## config.mk

```make
export PLATFORM = ihp-sg13g2
export DESIGN_NAME = mem_port_arbiter_flat
export DESIGN_NICKNAME = d
export VERILOG_FILES = /design/src/rtl/mem_port_arbiter_if.sv /design/src/rtl/mem_port_arbiter.sv /design/src/flat_wrapper.sv
export SDC_FILE = /design/constraint.sdc
export NUM_CORES = 1
export LEC_CHECK = 0
export BUFFER_PORTS_ARGS = -buffer_cell sg13g2_buf_2
export CAP_MARGIN = 20
export CORE_MARGIN = 22
export CORE_UTILIZATION = 46
export CTS_BUF_LIST = sg13g2_buf_8
export DETAILED_ROUTE_END_ITERATION = 6
export GPL_TIMING_DRIVEN = 0
export PLACE_DENSITY_LB_ADDON = 0.1
export SYNTH_ARGS = -nofsm -noshare
export SYNTH_HDL_FRONTEND = slang
export SYNTH_SLANG_ARGS = --single-unit
```

## constraint.sdc

```tcl
create_clock -name clk -period 0.8 [get_ports clk]
set_input_delay 0.2 -clock clk [delete_from_list [all_inputs] [get_ports clk]]
set_output_delay 0.2 -clock clk [all_outputs]
set_load 0.005 [all_outputs]
```

## src/rtl/mem_port_arbiter_if.sv

```systemverilog
// Signal bundle between the two CPU requesters, the shared memory port and the arbiter.
// The arbiter takes the master modport; the requesters and memory model take the slave side.
interface mem_port_arbiter_if #(
    parameter int ADDR_W = 32,
    parameter int DATA_W = 32
);
    logic              a_req;
    logic [ADDR_W-1:0] a_addr;
    logic              a_done;

    logic              b_req;
    logic              b_we;
    logic [ADDR_W-1:0] b_addr;
    logic [DATA_W-1:0] b_wdata;
    logic              b_done;

    logic [DATA_W-1:0] rdata;
    logic              err;
    logic              sel;

    logic              mem_req;
    logic              mem_we;
    logic [ADDR_W-1:0] mem_addr;
    logic [DATA_W-1:0] mem_wdata;
    logic              mem_ack;
    logic [DATA_W-1:0] mem_rdata;

    modport master (
        input  a_req, a_addr, b_req, b_we, b_addr, b_wdata, mem_ack, mem_rdata,
        output a_done, b_done, rdata, err, sel, mem_req, mem_we, mem_addr, mem_wdata
    );

    modport slave (
        output a_req, a_addr, b_req, b_we, b_addr, b_wdata, mem_ack, mem_rdata,
        input  a_done, b_done, rdata, err, sel, mem_req, mem_we, mem_addr, mem_wdata
    );
endinterface

```

## src/rtl/mem_port_arbiter.sv

```systemverilog
// Round-robin arbiter sharing one memory port between instruction fetch (A) and data (B),
// with a watchdog that aborts accesses the memory never acknowledges.
module mem_port_arbiter #(
    parameter int ADDR_W  = 32,
    parameter int DATA_W  = 32,
    parameter int TIMEOUT = 16
) (
    input  logic               clk,
    input  logic               rst_n,
    mem_port_arbiter_if.master bus
);
    localparam int                WDOG_W    = (TIMEOUT > 1) ? $clog2(TIMEOUT) : 1;
    localparam logic [WDOG_W-1:0] WDOG_LAST = WDOG_W'(TIMEOUT - 1);

    typedef enum logic [1:0] {IDLE, ACCESS, RESP} state_t;

    state_t            state;
    logic [WDOG_W-1:0] wdog;

    logic              grant_any;
    logic              grant_b;
    logic              grant_we;
    logic [ADDR_W-1:0] grant_addr;
    logic [DATA_W-1:0] grant_wdata;

    always_comb begin
        grant_any   = bus.a_req | bus.b_req;
        // sel is never changed outside a grant, so it doubles as last_grant (reset value = A).
        grant_b     = bus.b_req & (~bus.a_req | ~bus.sel);
        grant_we    = grant_b & bus.b_we;
        grant_addr  = grant_b ? bus.b_addr : bus.a_addr;
        grant_wdata = grant_b ? bus.b_wdata : '0;
    end

    // NOTE: all state and output registers use <= so every branch reads pre-edge values.
    always_ff @(posedge clk or negedge rst_n) begin
        if (!rst_n) begin
            state         <= IDLE;
            wdog          <= '0;
            bus.a_done    <= 1'b0;
            bus.b_done    <= 1'b0;
            bus.rdata     <= '0;
            bus.err       <= 1'b0;
            bus.sel       <= 1'b0;
            bus.mem_req   <= 1'b0;
            bus.mem_we    <= 1'b0;
            bus.mem_addr  <= '0;
            bus.mem_wdata <= '0;
        end else begin
            case (state)
                IDLE: begin
                    if (grant_any) begin
                        bus.sel       <= grant_b;
                        bus.mem_addr  <= grant_addr;
                        bus.mem_we    <= grant_we;
                        bus.mem_wdata <= grant_wdata;
                        bus.mem_req   <= 1'b1;
                        wdog          <= '0;
                        state         <= ACCESS;
                    end
                end

                ACCESS: begin
                    wdog <= wdog + WDOG_W'(1);
                    // An ack arriving on the final watchdog cycle still completes normally.
                    if (bus.mem_ack) begin
                        bus.rdata   <= bus.mem_we ? '0 : bus.mem_rdata;
                        bus.mem_req <= 1'b0;
                        bus.a_done  <= ~bus.sel;
                        bus.b_done  <= bus.sel;
                        state       <= RESP;
                    end else if (wdog == WDOG_LAST) begin
                        bus.rdata   <= '0;
                        bus.err     <= 1'b1;
                        bus.mem_req <= 1'b0;
                        bus.a_done  <= ~bus.sel;
                        bus.b_done  <= bus.sel;
                        state       <= RESP;
                    end
                end

                RESP: begin
                    bus.a_done <= 1'b0;
                    bus.b_done <= 1'b0;
                    bus.err    <= 1'b0;
                    state      <= IDLE;
                end

                default: state <= IDLE;
            endcase
        end
    end
endmodule
```

## src/flat_wrapper.sv

```systemverilog
// flat-port wrapper written by rule: the top's interface ports become plain ports
module mem_port_arbiter_flat 
#(
    parameter int ADDR_W  = 32,
    parameter int DATA_W  = 32,
    parameter int TIMEOUT = 16
)
  (clk, rst_n, bus_a_req, bus_a_addr, bus_b_req, bus_b_we, bus_b_addr, bus_b_wdata, bus_mem_ack, bus_mem_rdata, bus_a_done, bus_b_done, bus_rdata, bus_err, bus_sel, bus_mem_req, bus_mem_we, bus_mem_addr, bus_mem_wdata);
  mem_port_arbiter_if #(.ADDR_W(ADDR_W), .DATA_W(DATA_W)) bus_i ();
  input  logic clk;
  input  logic rst_n;
  input wire logic [$bits(bus_i.a_req)-1:0] bus_a_req;
  input wire logic [$bits(bus_i.a_addr)-1:0] bus_a_addr;
  input wire logic [$bits(bus_i.b_req)-1:0] bus_b_req;
  input wire logic [$bits(bus_i.b_we)-1:0] bus_b_we;
  input wire logic [$bits(bus_i.b_addr)-1:0] bus_b_addr;
  input wire logic [$bits(bus_i.b_wdata)-1:0] bus_b_wdata;
  input wire logic [$bits(bus_i.mem_ack)-1:0] bus_mem_ack;
  input wire logic [$bits(bus_i.mem_rdata)-1:0] bus_mem_rdata;
  output wire logic [$bits(bus_i.a_done)-1:0] bus_a_done;
  output wire logic [$bits(bus_i.b_done)-1:0] bus_b_done;
  output wire logic [$bits(bus_i.rdata)-1:0] bus_rdata;
  output wire logic [$bits(bus_i.err)-1:0] bus_err;
  output wire logic [$bits(bus_i.sel)-1:0] bus_sel;
  output wire logic [$bits(bus_i.mem_req)-1:0] bus_mem_req;
  output wire logic [$bits(bus_i.mem_we)-1:0] bus_mem_we;
  output wire logic [$bits(bus_i.mem_addr)-1:0] bus_mem_addr;
  output wire logic [$bits(bus_i.mem_wdata)-1:0] bus_mem_wdata;
  assign bus_i.a_req = bus_a_req;
  assign bus_i.a_addr = bus_a_addr;
  assign bus_i.b_req = bus_b_req;
  assign bus_i.b_we = bus_b_we;
  assign bus_i.b_addr = bus_b_addr;
  assign bus_i.b_wdata = bus_b_wdata;
  assign bus_i.mem_ack = bus_mem_ack;
  assign bus_i.mem_rdata = bus_mem_rdata;
  assign bus_a_done = bus_i.a_done;
  assign bus_b_done = bus_i.b_done;
  assign bus_rdata = bus_i.rdata;
  assign bus_err = bus_i.err;
  assign bus_sel = bus_i.sel;
  assign bus_mem_req = bus_i.mem_req;
  assign bus_mem_we = bus_i.mem_we;
  assign bus_mem_addr = bus_i.mem_addr;
  assign bus_mem_wdata = bus_i.mem_wdata;
  mem_port_arbiter #(.ADDR_W(ADDR_W), .DATA_W(DATA_W), .TIMEOUT(TIMEOUT)) u_core (.clk(clk), .rst_n(rst_n), .bus(bus_i));
endmodule
```

## ihp-sg13g2_excerpts/config.mk

```make
# Some lines of ihp-sg13g2/config.mk
# A value set with ?= is a default, which the design's own settings replace.
export DONT_USE_CELLS += \
sg13g2_lgcp_1 \
sg13g2_sighold \
sg13g2_slgcp_1 \
sg13g2_dfrbp_2
export MIN_ROUTING_LAYER    ?= Metal2
export MAX_ROUTING_LAYER    ?= Metal5
```

## ihp-sg13g2_excerpts/tech.lef

```lef
# Some lines of ihp-sg13g2/lef/sg13g2_tech.lef
LAYER Metal2
  TYPE ROUTING ;
  DIRECTION VERTICAL ;
  PITCH 0.48 ;
  WIDTH 0.20 ;
END Metal2
LAYER Metal3
  TYPE ROUTING ;
  DIRECTION HORIZONTAL ;
  PITCH 0.42 ;
  WIDTH 0.20 ;
END Metal3
LAYER Metal4
  TYPE ROUTING ;
  DIRECTION VERTICAL ;
  PITCH 0.48 ;
  WIDTH 0.20 ;
END Metal4
LAYER Metal5
  TYPE ROUTING ;
  DIRECTION HORIZONTAL ;
  PITCH 0.42 ;
  WIDTH 0.20 ;
END Metal5
# Some lines of ihp-sg13g2/lef/sg13g2_stdcell.lef
SITE CoreSite
  CLASS CORE ;
  SIZE 0.48 BY 3.78 ;
END CoreSite
```

## ihp-sg13g2_excerpts/setRC.tcl

```tcl
# Some lines of ihp-sg13g2/setRC.tcl
# kohm/um and pF/um, for estimates until the routed wires are extracted.
set_layer_rc -layer Metal2 -resistance 2.53519E-03 -capacitance 1.69121E-04
set_layer_rc -layer Metal3 -resistance 1.54329E-03 -capacitance 1.82832E-04
set_layer_rc -layer Metal4 -resistance 6.31424E-04 -capacitance 1.66454E-04
set_layer_rc -layer Metal5 -resistance 6.84051E-04 -capacitance 8.57431E-05
set_wire_rc -signal -resistance 2.07259E-03 -capacitance 1.73072E-04
set_wire_rc -clock -resistance 2.48603E-03 -capacitance 1.44812E-04
```

## ihp-sg13g2_excerpts/cells.lib

```liberty
/* Excerpt of the cell library that the flow read, with its values unchanged. Cells: for some kinds
   of gate, the type with the most total area after synthesis of run 1. It also covers part of the
   worst setup path after synthesis of run 1. Delay tables are given for some arcs of that path.
   Other cells, attributes and tables are omitted. */
/* ihp-sg13g2/lib/sg13g2_stdcell_typ_1p20V_25C.lib */
library (sg13g2_stdcell_typ_1p20V_25C) {
  delay_model : table_lookup;
  capacitive_load_unit (1,pf);
  leakage_power_unit : "1pW";
  time_unit : "1ns";
  voltage_unit : "1V";
  nom_temperature : 25;
  nom_voltage : 1.2;
  operating_conditions (sg13g2_stdcell_typ_1p20V_25C) {
    process : 1;
    temperature : 25;
    voltage : 1.2;
  }
  lu_table_template (TIMING_DELAY_7x7ds1) {
    variable_1 : input_net_transition;
    variable_2 : total_output_net_capacitance;
  }
  cell (sg13g2_a21oi_1) {
    area : 9.072;
    cell_leakage_power : 114.477;
    pin (Y) {
      direction : "output";
      function : "!((A1*A2)+B1)";
    }
    pin (A1) {
      direction : "input";
      capacitance : 0.00301392;
    }
    pin (A2) {
      direction : "input";
      capacitance : 0.00304949;
    }
    pin (B1) {
      direction : "input";
      capacitance : 0.00287829;
    }
  }
  cell (sg13g2_buf_8) {
    area : 23.5872;
    pin (X) {
      direction : "output";
      function : "A";
      timing () {
        related_pin : "A";
        timing_sense : positive_unate;
        timing_type : combinational;
        cell_fall (TIMING_DELAY_7x7ds1) {
          index_1 ("0.0186, 0.0966, 0.174, 0.3294, 0.6408, 1.263, 2.5074");
          index_2 ("0.001, 0.1872, 0.312, 0.5184, 0.864, 1.44, 2.4");
          values ( \
            "0.0630408, 0.128584, 0.164302, 0.222447, 0.319423, 0.480942, 0.749679", \
            "0.100198, 0.166951, 0.202729, 0.260967, 0.357986, 0.519298, 0.787991", \
            "0.124937, 0.193854, 0.229647, 0.287936, 0.384826, 0.546217, 0.814808", \
            "0.160674, 0.234479, 0.270332, 0.328381, 0.425315, 0.58644, 0.855168", \
            "0.209615, 0.292884, 0.329405, 0.386781, 0.483137, 0.643491, 0.912004", \
            "0.270826, 0.368124, 0.405768, 0.465241, 0.5607, 0.720198, 0.98756", \
            "0.347584, 0.465706, 0.509064, 0.569767, 0.666411, 0.82741, 1.09411" \
          );
        }
      }
    }
    pin (A) {
      direction : "input";
      capacitance : 0.00856578;
    }
  }
  cell (sg13g2_dfrbpq_1) {
    area : 48.9888;
    cell_leakage_power : 510.516;
    pin (Q) {
      direction : "output";
      function : "IQ";
    }
    pin (CLK) {
      direction : "input";
      capacitance : 0.00276968;
    }
    pin (D) {
      direction : "input";
      capacitance : 0.00141962;
    }
    pin (RESET_B) {
      direction : "input";
      capacitance : 0.00508666;
    }
    ff (IQ,IQN) {
      clear : "RESET_B'";
      clocked_on : "CLK";
      next_state : "D";
    }
  }
  cell (sg13g2_inv_1) {
    area : 5.4432;
    cell_leakage_power : 63.0032;
    pin (Y) {
      direction : "output";
      function : "!(A)";
    }
    pin (A) {
      direction : "input";
      capacitance : 0.00286745;
    }
  }
  cell (sg13g2_nand4_1) {
    area : 10.8864;
    cell_leakage_power : 91.5718;
    pin (Y) {
      direction : "output";
      function : "!(A*B*C*D)";
    }
    pin (A) {
      direction : "input";
      capacitance : 0.00287103;
    }
    pin (B) {
      direction : "input";
      capacitance : 0.00301034;
    }
    pin (C) {
      direction : "input";
      capacitance : 0.00302907;
    }
    pin (D) {
      direction : "input";
      capacitance : 0.00299934;
    }
  }
  cell (sg13g2_o21ai_1) {
    area : 9.072;
    cell_leakage_power : 126.64;
    pin (Y) {
      direction : "output";
      function : "!((A1+A2)*B1)";
    }
    pin (A1) {
      direction : "input";
      capacitance : 0.00337155;
    }
    pin (A2) {
      direction : "input";
      capacitance : 0.0033406;
    }
    pin (B1) {
      direction : "input";
      capacitance : 0.00320963;
    }
  }
  cell (sg13g2_or2_1) {
    area : 9.072;
    pin (X) {
      direction : "output";
      function : "(A+B)";
      timing () {
        related_pin : "B";
        timing_sense : positive_unate;
        timing_type : combinational;
        cell_fall (TIMING_DELAY_7x7ds1) {
          index_1 ("0.0186, 0.0966, 0.174, 0.3294, 0.6408, 1.263, 2.5074");
          index_2 ("0.001, 0.0234, 0.039, 0.0648, 0.108, 0.18, 0.3");
          values ( \
            "0.0860163, 0.150795, 0.186651, 0.244755, 0.340859, 0.500857, 0.767174", \
            "0.117977, 0.183621, 0.219802, 0.277703, 0.373874, 0.533891, 0.800031", \
            "0.140645, 0.207804, 0.244218, 0.302437, 0.398807, 0.558768, 0.825166", \
            "0.173712, 0.24389, 0.280525, 0.338969, 0.435678, 0.595908, 0.862273", \
            "0.219241, 0.296161, 0.333912, 0.39195, 0.488291, 0.648049, 0.914875", \
            "0.278542, 0.368128, 0.406942, 0.465618, 0.561354, 0.720658, 0.987016", \
            "0.355177, 0.464747, 0.507278, 0.568846, 0.667107, 0.827075, 1.09223" \
          );
        }
      }
    }
    pin (A) {
      direction : "input";
      capacitance : 0.00246875;
    }
    pin (B) {
      direction : "input";
      capacitance : 0.00229712;
    }
  }
}
```

The excerpt's cells in the synthesized netlist of run 1
Instances and area: dfrbpq_1 (count 108, area 5290.8 um^2); o21ai_1 (count 108, area 979.8 um^2); a21oi_1 (count 67, area 607.8 um^2); nand4_1 (count 38, area 413.7 um^2); inv_1 (count 71, area 386.5 um^2); buf_8 (count 7, area 165.1 um^2); or2_1 (count 2, area 18.1 um^2); types not in the excerpt (21) (count 183, area 2101.1 um^2); total (count 584, area 9962.9 um^2).

Cell delays on the worst setup path before layout of run 1
Ideal clock, no wire load.

Kind: input -> register. Arrival at the input port: 0.2000 ns.

Arc by arc: buf_8 (timing arc A->X, edge in and out fall->fall, slew at the input 0.0000 ns, fanout 6, load capacitance 0.0181 pF, arc delay 0.0602 ns); or2_1 (timing arc B->X, edge in and out fall->fall, slew at the input 0.0218 ns, fanout 1, load capacitance 0.0036 pF, arc delay 0.0947 ns); buf_4 (timing arc A->X, edge in and out fall->fall, slew at the input 0.0296 ns, fanout 8, load capacitance 0.0224 pF, arc delay 0.0826 ns); and2_1 (timing arc A->X, edge in and out fall->fall, slew at the input 0.0323 ns, fanout 1, load capacitance 0.0084 pF, arc delay 0.0809 ns); buf_8 (timing arc A->X, edge in and out fall->fall, slew at the input 0.0373 ns, fanout 8, load capacitance 0.0661 pF, arc delay 0.0950 ns); buf_16 (timing arc A->X, edge in and out fall->fall, slew at the input 0.0404 ns, fanout 10, load capacitance 0.0315 pF, arc delay 0.0790 ns); o21ai_1 (timing arc A2->Y, edge in and out fall->rise, slew at the input 0.0226 ns, fanout 1, load capacitance 0.0014 pF, arc delay 0.0629 ns).

Arrival: 0.7551 ns. Required time: 0.6740 ns. Setup slack: -0.0811 ns.

==> flow_summary.ini, run 1 <==
[clock_network]
ctsHoldBuffers = 0
clkSinkCount = 108
worstSkewPairLatency_ps = 230
cts_max_level = 4
cts_tree = done
cts_root_buffer = buf_8
clkSlewWorstSetupHoldPaths_ps = 30
clock_path_buffers = 2
cts_buffers = 17

[finish]
fill_cells = 961
register_area_um2 = 5303
drive_above_1_share_pct = 41.69
antenna_cells = 0
final_common_cell = buf_2
layout_common_cells = 274 x buf_2, 108 x o21ai_1, 101 x dfrbpq_1
num-nets-final = 1078
multiInputGateArea_um2 = 3453
area_delta_synth_final_pct = 51.90

[floorplanning]
core-area_um2 = 21100
die_w_um = 191.2
num_rows = 38
die_area_um2 = 36540
die_h_um = 191.2
initial_core_util_pct = 47.22
pin_count = 236
n_tap_cell = 0

[sta]
max_freq_mhz = 971.3
rsz0062_at_grt = true
fin_skew_ps = 6.823
slew_headroom_pct = 89.78
tightest_slew_ps = 256.3
drv_fanout = 1
timing.final.hold_violations = 0
setup_slack_ps = -229.5
period_needed_ps = 1030
finalMaxSlewViolations = 0
period_share_pct = 128.7
tns_ps = -16740
setup_viol = 107

[power]
vdd_ir_drop_max_mv = 35.94
finalPower_w = 0.02628
powerDensity_nw_per_um2 = 1736
p_leak_nw = 523.1

[detailed_routing]
drt-total-wl_um = 29490
drc = 0
wl_metal4_um = 904
wl_metal3_um = 12930
drt_iter0_drc = 471
ant_nets = 0
wl_metal2_um = 15660
drtPass1Iterations = 4
vias = 5715
post_drt_wl_per_cell_um = 30.81
top_layer_used = Metal4
avgViaCountPerCell = 5.972

[setup_path]
cp-start-kind = flip-flop
critPathBufInv = 6
crit_arrival_ps = 1130
critPathMaxStageDelay_ps = 190
crit_family = buffers and inverters
reg2reg_depth = 9
path_depth = 9
setup.worst_path.class = flip-flop to flip-flop
rrSetupSlack_ps = -230
endpoint_kind = flip-flop
crit_path_start = u_core.state[1]
crit_chain = buf_1, buf_8, buf_16, nor2b_2, buf_8, buf_16, buf_16, nand3_1, o21ai_1
cp_slowest_cell = dfrbpq_2
timing.rr.start = u_core.state[1]
worstPathRequired_ps = 900
r2r-end = u_core.bus.rdata[18]
critPathMostFrequentCell = buf_16
critPathMaxFanout = 8

[min_path]
holdPathEnd = u_core.bus.rdata[26]
worstHoldPathType = input port to flip-flop
hp-start = bus_mem_rdata[26]
hold_path_depth = 3

[synth]
synth_top_cell_area_share_pct = 53.11
synth_warnings = 1
yosysSeqAreaShare_pct = 53.11
synth.distinct_cells = 28
ys_top_cells_by_area = dfrbpq_1 53%, o21ai_1 9.8%, a21oi_1 6.1%
syn_area_um2 = 9963
synth_nets = 718
synth_top_area_cell = dfrbpq_1
ys_ff_latch = 108
syn_inst = 584
avgSynthCellArea_um2 = 17.06

[place]
place_congestion = 0.5990
portBuffers = 234
dp_slack_ps = -557.8
dp_hpwl_um = 22370

[grt]
grt_usage_pct = 10.30
antenna_found_initial = 0
grt_overflow = 0
grt_pass1_vias = 5982
grt_max_degree = 17
grt_pass1_wl_um = 42410

[status]
outcome = finished, violations left
failed_checks = max-fanout violations, negative setup slack

[job]
maxCapViolCount = 0
==> power breakdown <==
group          internal, W  total [W]  switching, W
logic              0.00715     0.0118       0.00462
clock network      0.00161    0.00299       0.00138
registers           0.0107     0.0115      0.000858
total               0.0194     0.0263       0.00685
==> flip-flops by register name, indices dropped and copies added, names as in the netlist <==
signal	cells
u_core.state	2
u_core.bus.sel	1
u_core.bus.b_done	1
u_core.wdog	4
u_core.bus.mem_wdata	32
u_core.bus.rdata	32
u_core.bus.mem_req	1
u_core.bus.mem_we	1
u_core.bus.mem_addr	32
u_core.bus.a_done	1
u_core.bus.err	1
==> per-stage QoR <==
step,area [um^2],hold slack [ps],instances,util [%]
detailed placement,12730,274.7,889,60.33
finish,15130,130.4,957,71.73
floorplan,10090,268.9,584,-
global route,15130,103.6,957,71.73
CTS,14610,116.6,952,69.26
global placement,12210,272.3,818,57.89
==> synthesized netlist by cell type <==
library cell	n
a21o_1	1
a21oi_1	67
a21oi_2	1
a221oi_1	32
and2_1	36
buf_1	28
buf_16	6
buf_2	14
buf_4	10
buf_8	7
dfrbpq_1	108
inv_1	71
inv_2	1
mux2_1	2
nand2_2	1
nand2b_1	1
nand2b_2	1
nand3_1	37
nand3b_1	2
nand4_1	38
nor2_1	3
nor2_2	1
nor2b_1	2
nor2b_2	1
nor3_1	2
o21ai_1	108
or2_1	2
or4_1	1
==> routing by layer <==
metal / global-route usage, % / up-vias
Metal1: - / 2882
Metal5: 0 / -
Metal3: 16.28 / 153
Metal2: 25.64 / 2680
Metal4: 0.3930 / 0
==> kinds of logic after synthesis <==
logic type	Yosys count	share of synthesized area, %
compound gates	209	20.87
buf+inv	137	13.11
flops	108	53.11
simple gates	128	12.55
mux	2	0.3642
==> worst max path at each step <==
stage,end
finish,u_core.bus.rdata[18]
global route,u_core.bus.rdata[18]
CTS,u_core.bus.mem_addr[0]
detailed placement,u_core.bus.mem_addr[12]
global placement,u_core.bus.mem_wdata[25]
floorplan,u_core.bus.mem_wdata[10]
==> timing repair <==
action,4_1_cts,5_1_grt
setup buffers,33,12
pin swaps,61,30
setup endpoints to repair,156,134
resized for setup,146,76
==> cell type report <==
class                           count  share of cell area [%]
Buffer                             59                   8.033
Clock buffer                       17                   2.650
Clock inverter                     15                  0.5395
Inverter                           72                   2.602
Multi-Input combinational cell    339                   22.82
Sequential cell                   108                   35.04
Timing Repair Buffer              347                   28.32
==> worst min-delay path, stage by stage <==
cell and delay [ps]:
buf_2 60, nand3_1 40, o21ai_1 40
(Power assumes the default switching activity.)
==> run 2, diff against run 1 <==
CORE_ASPECT_RATIO = 1.75   (was not set)
==> flow_summary.ini, run 2 (synthesis gave the netlist of run 1 again) <==
[status]
outcome = finished, violations left
failed_checks = max-fanout violations, negative setup slack

[min_path]
hold_path_depth = 3
worstHoldPathType = input port to flip-flop
hp-start = bus_mem_rdata[12]
holdPathEnd = u_core.bus.rdata[12]

[floorplanning]
initial_core_util_pct = 46.61
num_rows = 51
core-area_um2 = 21380
die_area_um2 = 37060
n_tap_cell = 0
die_h_um = 238.7
pin_count = 236
die_w_um = 155.3

[sta]
setup_viol = 108
period_share_pct = 120.9
setup_slack_ps = -167.3
tightest_slew_ps = 255.1
slew_headroom_pct = 89.82
max_freq_mhz = 1034
rsz0062_at_grt = true
finalMaxSlewViolations = 0
timing.final.hold_violations = 0
period_needed_ps = 967.3
fin_skew_ps = 8.226
drv_fanout = 1

[setup_path]
endpoint_kind = flip-flop
setup.worst_path.class = flip-flop to flip-flop
rrSetupSlack_ps = -170
r2r-end = u_core.bus.mem_addr[18]
worstPathRequired_ps = 900
timing.rr.start = u_core.state[0]
reg2reg_depth = 7
cp-start-kind = flip-flop
critPathMaxFanout = 8
crit_arrival_ps = 1070

[detailed_routing]
drt_iter0_drc = 426
drt-total-wl_um = 30030
drc = 0
vias = 5722
post_drt_wl_per_cell_um = 31.44
drtPass1Iterations = 4
avgViaCountPerCell = 5.992
ant_nets = 0

[grt]
grt_pass1_vias = 5865
antenna_found_initial = 0
grt_overflow = 0
grt_max_degree = 17
grt_usage_pct = 10.55
grt_pass1_wl_um = 43190

[finish]
fill_cells = 997
final_common_cell = buf_2
drive_above_1_share_pct = 40.52
layout_common_cells = 260 x buf_2, 108 x o21ai_1, 102 x dfrbpq_1
post-route-cell-area_um2 = 15040
final_cells = 955
antenna_cells = 0
reg_top3 = u_core.bus.mem_addr x32, u_core.bus.mem_wdata x32, u_core.bus.rdata x32
register_area_um2 = 5302
area_delta_synth_final_pct = 50.96
multiInputGateArea_um2 = 3431
num-nets-final = 1076
final_util_pct = 70.36

[power]
sw_frac_of_total_pct = 26.29
vdd_ir_drop_max_mv = 23.74
internal_power_w = 0.01919
comb_power_share_pct = 44.1
p_sw_w = 0.006844
p_clk_share_pct = 11.6
p_seq_share_pct = 44.2
powerDensity_nw_per_um2 = 1731
p_leak_nw = 544.7

[clock_network]
cts_tree = done
clock_path_buffers = 2
cts_max_level = 4
clkSinkCount = 108
clkSlewWorstSetupHoldPaths_ps = 40
ctsHoldBuffers = 0
cts_buffers = 17
worstSkewPairLatency_ps = 240
cts_root_buffer = buf_8

[place]
place_congestion = 0.5951
dp_hpwl_um = 23290
portBuffers = 234
placedInstanceArea_um2 = 12720
dp_slack_ps = -562.3
dp.cells = 888

[job]
maxCapViolCount = 0
==> run 2: cell count changes in the layout (fill, tap and decap cells not counted), sizes merged <==
cell | before | now
buf | 423 | 421
==> run 2: per-stage QoR <==
stage	power, W	TNS [ps]	hold slack [ps]
CTS	0.02519	-15350	97.59
global placement	0.01865	-120210	271.5
floorplan	0.01553	-5025	268.9
detailed placement	0.01920	-72850	273.3
finish	0.02603	-12490	122.5
global route	0.02723	-16880	87.22
==> run 2: area by class of cell <==
type | instances | share of cell area, %
buffer | 55 | 7.275
clock buffer | 17 | 2.666
clock inverter | 15 | 0.5429
inverter | 72 | 2.630
multi-input combinational | 339 | 22.81
sequential | 108 | 35.25
timing repair buffer | 349 | 28.82
==> run 2: worst max-delay path: stages, from the launching register on <==
cell	delay, ps
dfrbpq_2	200
buf_8	80
or2_1	110
buf_8	100
buf_16	80
buf_16	70
a221oi_1	100
a21oi_1	100
==> run 2: metal layers <==
metal	track usage, %	wire length (um)	vias up
Metal2	26.63	15480	2663
Metal4	0.1337	931	2
Metal1	-	-	2877
Metal3	16.53	13610	180
Metal5	0	1	-
==> run 2: how the worst max path moves through the flow <==
stage                     from                       end  slack (ps)  cells past startpoint
2_1_floorplan        bus_b_req  u_core.bus.mem_wdata[10]         -80                      7
3_3_place_gp             rst_n    u_core.bus.mem_addr[5]       -1010                      1
3_5_place_dp   u_core.state[1]   u_core.bus.mem_addr[12]        -560                      8
4_1_cts        u_core.state[0]   u_core.bus.mem_addr[18]        -240                      8
5_1_grt         u_core.bus.sel    u_core.bus.mem_addr[6]        -220                      7
6_report       u_core.state[0]   u_core.bus.mem_addr[18]        -170                      7
==> run 2: power groups by stage <==
stage | Sequential [W] | Combinational (W) | Clock, W
2_1_floorplan | 0.0114 | 0.00408 | 0
4_1_cts | 0.0115 | 0.0106 | 0.00306
6_report | 0.0115 | 0.0115 | 0.00303
3_3_place_gp | 0.0115 | 0.00716 | 0
3_5_place_dp | 0.0115 | 0.00767 | 0
5_1_grt | 0.0117 | 0.0123 | 0.00326
==> run 2: timing repair <==
action / in CTS / in global routing
setup buffers: 30 / 21
resized for setup: 155 / 63
endpoints found under the setup margin: 191 / 112
pin swaps: 32 / 49
==> run 3, diff against run 2 <==
PLACE_DENSITY = 0.79   (was not set)
PLACE_DENSITY_LB_ADDON = not set   (was 0.1)
==> flow_summary.ini, run 3 (synthesis gave the netlist of run 1 again) <==
[detailed_routing]
avgViaCountPerCell = 6.392
drt-total-wl_um = 32230
drtPass1Iterations = 5
ant_nets = 0
drc = 0
vias = 6143
drt_iter0_drc = 486
post_drt_wl_per_cell_um = 33.54

[finish]
drive_above_1_share_pct = 41.10
fill_cells = 964
final_common_cell = buf_2
post-route-cell-area_um2 = 14970
layout_common_cells = 276 x buf_2, 108 x o21ai_1, 104 x dfrbpq_1
reg_top3 = u_core.bus.mem_addr x32, u_core.bus.mem_wdata x32, u_core.bus.rdata x32
antenna_cells = 0
final_util_pct = 70.04
num-nets-final = 1082
area_delta_synth_final_pct = 50.26

[clock_network]
ctsHoldBuffers = 0
cts_tree = done
worstSkewPairLatency_ps = 240
clkSinkCount = 108
cts_max_level = 4
clkSlewWorstSetupHoldPaths_ps = 40
clock_path_buffers = 2
cts_buffers = 17
cts_root_buffer = buf_8

[sta]
slew_headroom_pct = 88.31
period_share_pct = 130.7
tightest_slew_ps = 293.1
max_freq_mhz = 956.3
finalMaxSlewViolations = 0
period_needed_ps = 1046
drv_fanout = 1
timing.final.hold_violations = 0
setup_slack_ps = -245.7
fin_skew_ps = 7.018
rsz0062_at_grt = true
setup_viol = 109

[place]
portBuffers = 234
place_congestion = 0.5781
dp_slack_ps = -564.3
dp_hpwl_um = 22690
placedInstanceArea_um2 = 12740

[setup_path]
crit_chain = buf_8, buf_16, or2_1, buf_8, buf_16, buf_16, a221oi_1, a21oi_1
rrSetupSlack_ps = -250
critPathMostFrequentCell = buf_16
critPathMaxStageDelay_ps = 190
cp-start-kind = flip-flop
crit_arrival_ps = 1150
critPathBufInv = 5
cp_slowest_cell = dfrbpq_2
setup.worst_path.class = flip-flop to flip-flop
critPathMaxFanout = 8
endpoint_kind = flip-flop
worstPathRequired_ps = 900
crit_family = buffers and inverters

[grt]
grt_pass1_vias = 5902
antenna_found_initial = 0
grt_pass1_wl_um = 44680
grt_max_degree = 17
grt_overflow = 0
grt_usage_pct = 10.98

[floorplanning]
n_tap_cell = 0
pin_count = 236
initial_core_util_pct = 46.61
die_h_um = 238.7
die_w_um = 155.3
die_area_um2 = 37060
core-area_um2 = 21380
num_rows = 51

[power]
finalPower_w = 0.02630
p_leak_nw = 551.8
powerDensity_nw_per_um2 = 1757
vdd_ir_drop_max_mv = 23.32

[status]
failed_checks = max-fanout violations, negative setup slack
outcome = finished, violations left

[min_path]
worstHoldPathType = input port to flip-flop

[job]
maxCapViolCount = 0
==> run 3: cell types whose count changed in the layout (fill, tap and decap cells not counted), sizes merged <==
| cell | delta |
|---|---|
| buf | +6 |
==> run 3: area by class of cell <==
cell class	count	area, um^2	area share (%)
Sequential cell	108	5298	35.39
Buffer	62	1134	7.575
Clock buffer	17	401.0	2.678
Clock inverter	15	81.65	0.5454
Inverter	72	395.5	2.642
Timing Repair Buffer	348	4273	28.54
Multi-Input combinational cell	339	3387	22.63
==> run 3: through the flow <==
step / hold slack (ps) / setup TNS (ps) / cells
5_1_grt: 104.9 / -23240 / 961
4_1_cts: 112.6 / -16470 / 950
3_5_place_dp: 273.1 / -69910 / 891
6_report: 126.7 / -17730 / 961
2_1_floorplan: 268.9 / -5025 / 584
3_3_place_gp: 271.2 / -122370 / 818
==> run 3: what timing repair did <==
action / CTS / global route
setup endpoints to repair: 159 / 142
resized for setup: 161 / 38
pin swaps: 28 / 24
setup buffers: 29 / 13
==> run 3: worst paths after layout <==
kind                                          from                       to  cells after the start
setup / recovery                   u_core.state[0]  u_core.bus.mem_addr[15]                      8
hold / removal                    bus_mem_rdata[3]      u_core.bus.rdata[3]                      3
setup reg to reg                   u_core.state[0]  u_core.bus.mem_addr[15]                      8
hold reg to reg            u_core.bus.mem_addr[20]  u_core.bus.mem_addr[20]                      2
max in group asynchronous                    rst_n  u_core.bus.mem_wdata[0]                      5
min in group asynchronous                    rst_n          u_core.state[0]                      2
==> run 3: worst min-delay path: stages <==
cell and delay (ps):
buf_2 60, nand3_1 30, o21ai_1 40
==> run 3: routing by layer <==
metal	vias to the layer above	routed length (um)	GRT usage (%)
Metal4	3	2027	0.4254
Metal1	2881	-	-
Metal5	-	2	0
Metal2	2954	17000	29.13
Metal3	305	13200	15.88
==> run 3: power breakdown <==
group / internal, W / switching [W]
clock network: 0.00161 / 0.00145
registers: 0.0107 / 0.000861
logic: 0.00694 / 0.00477
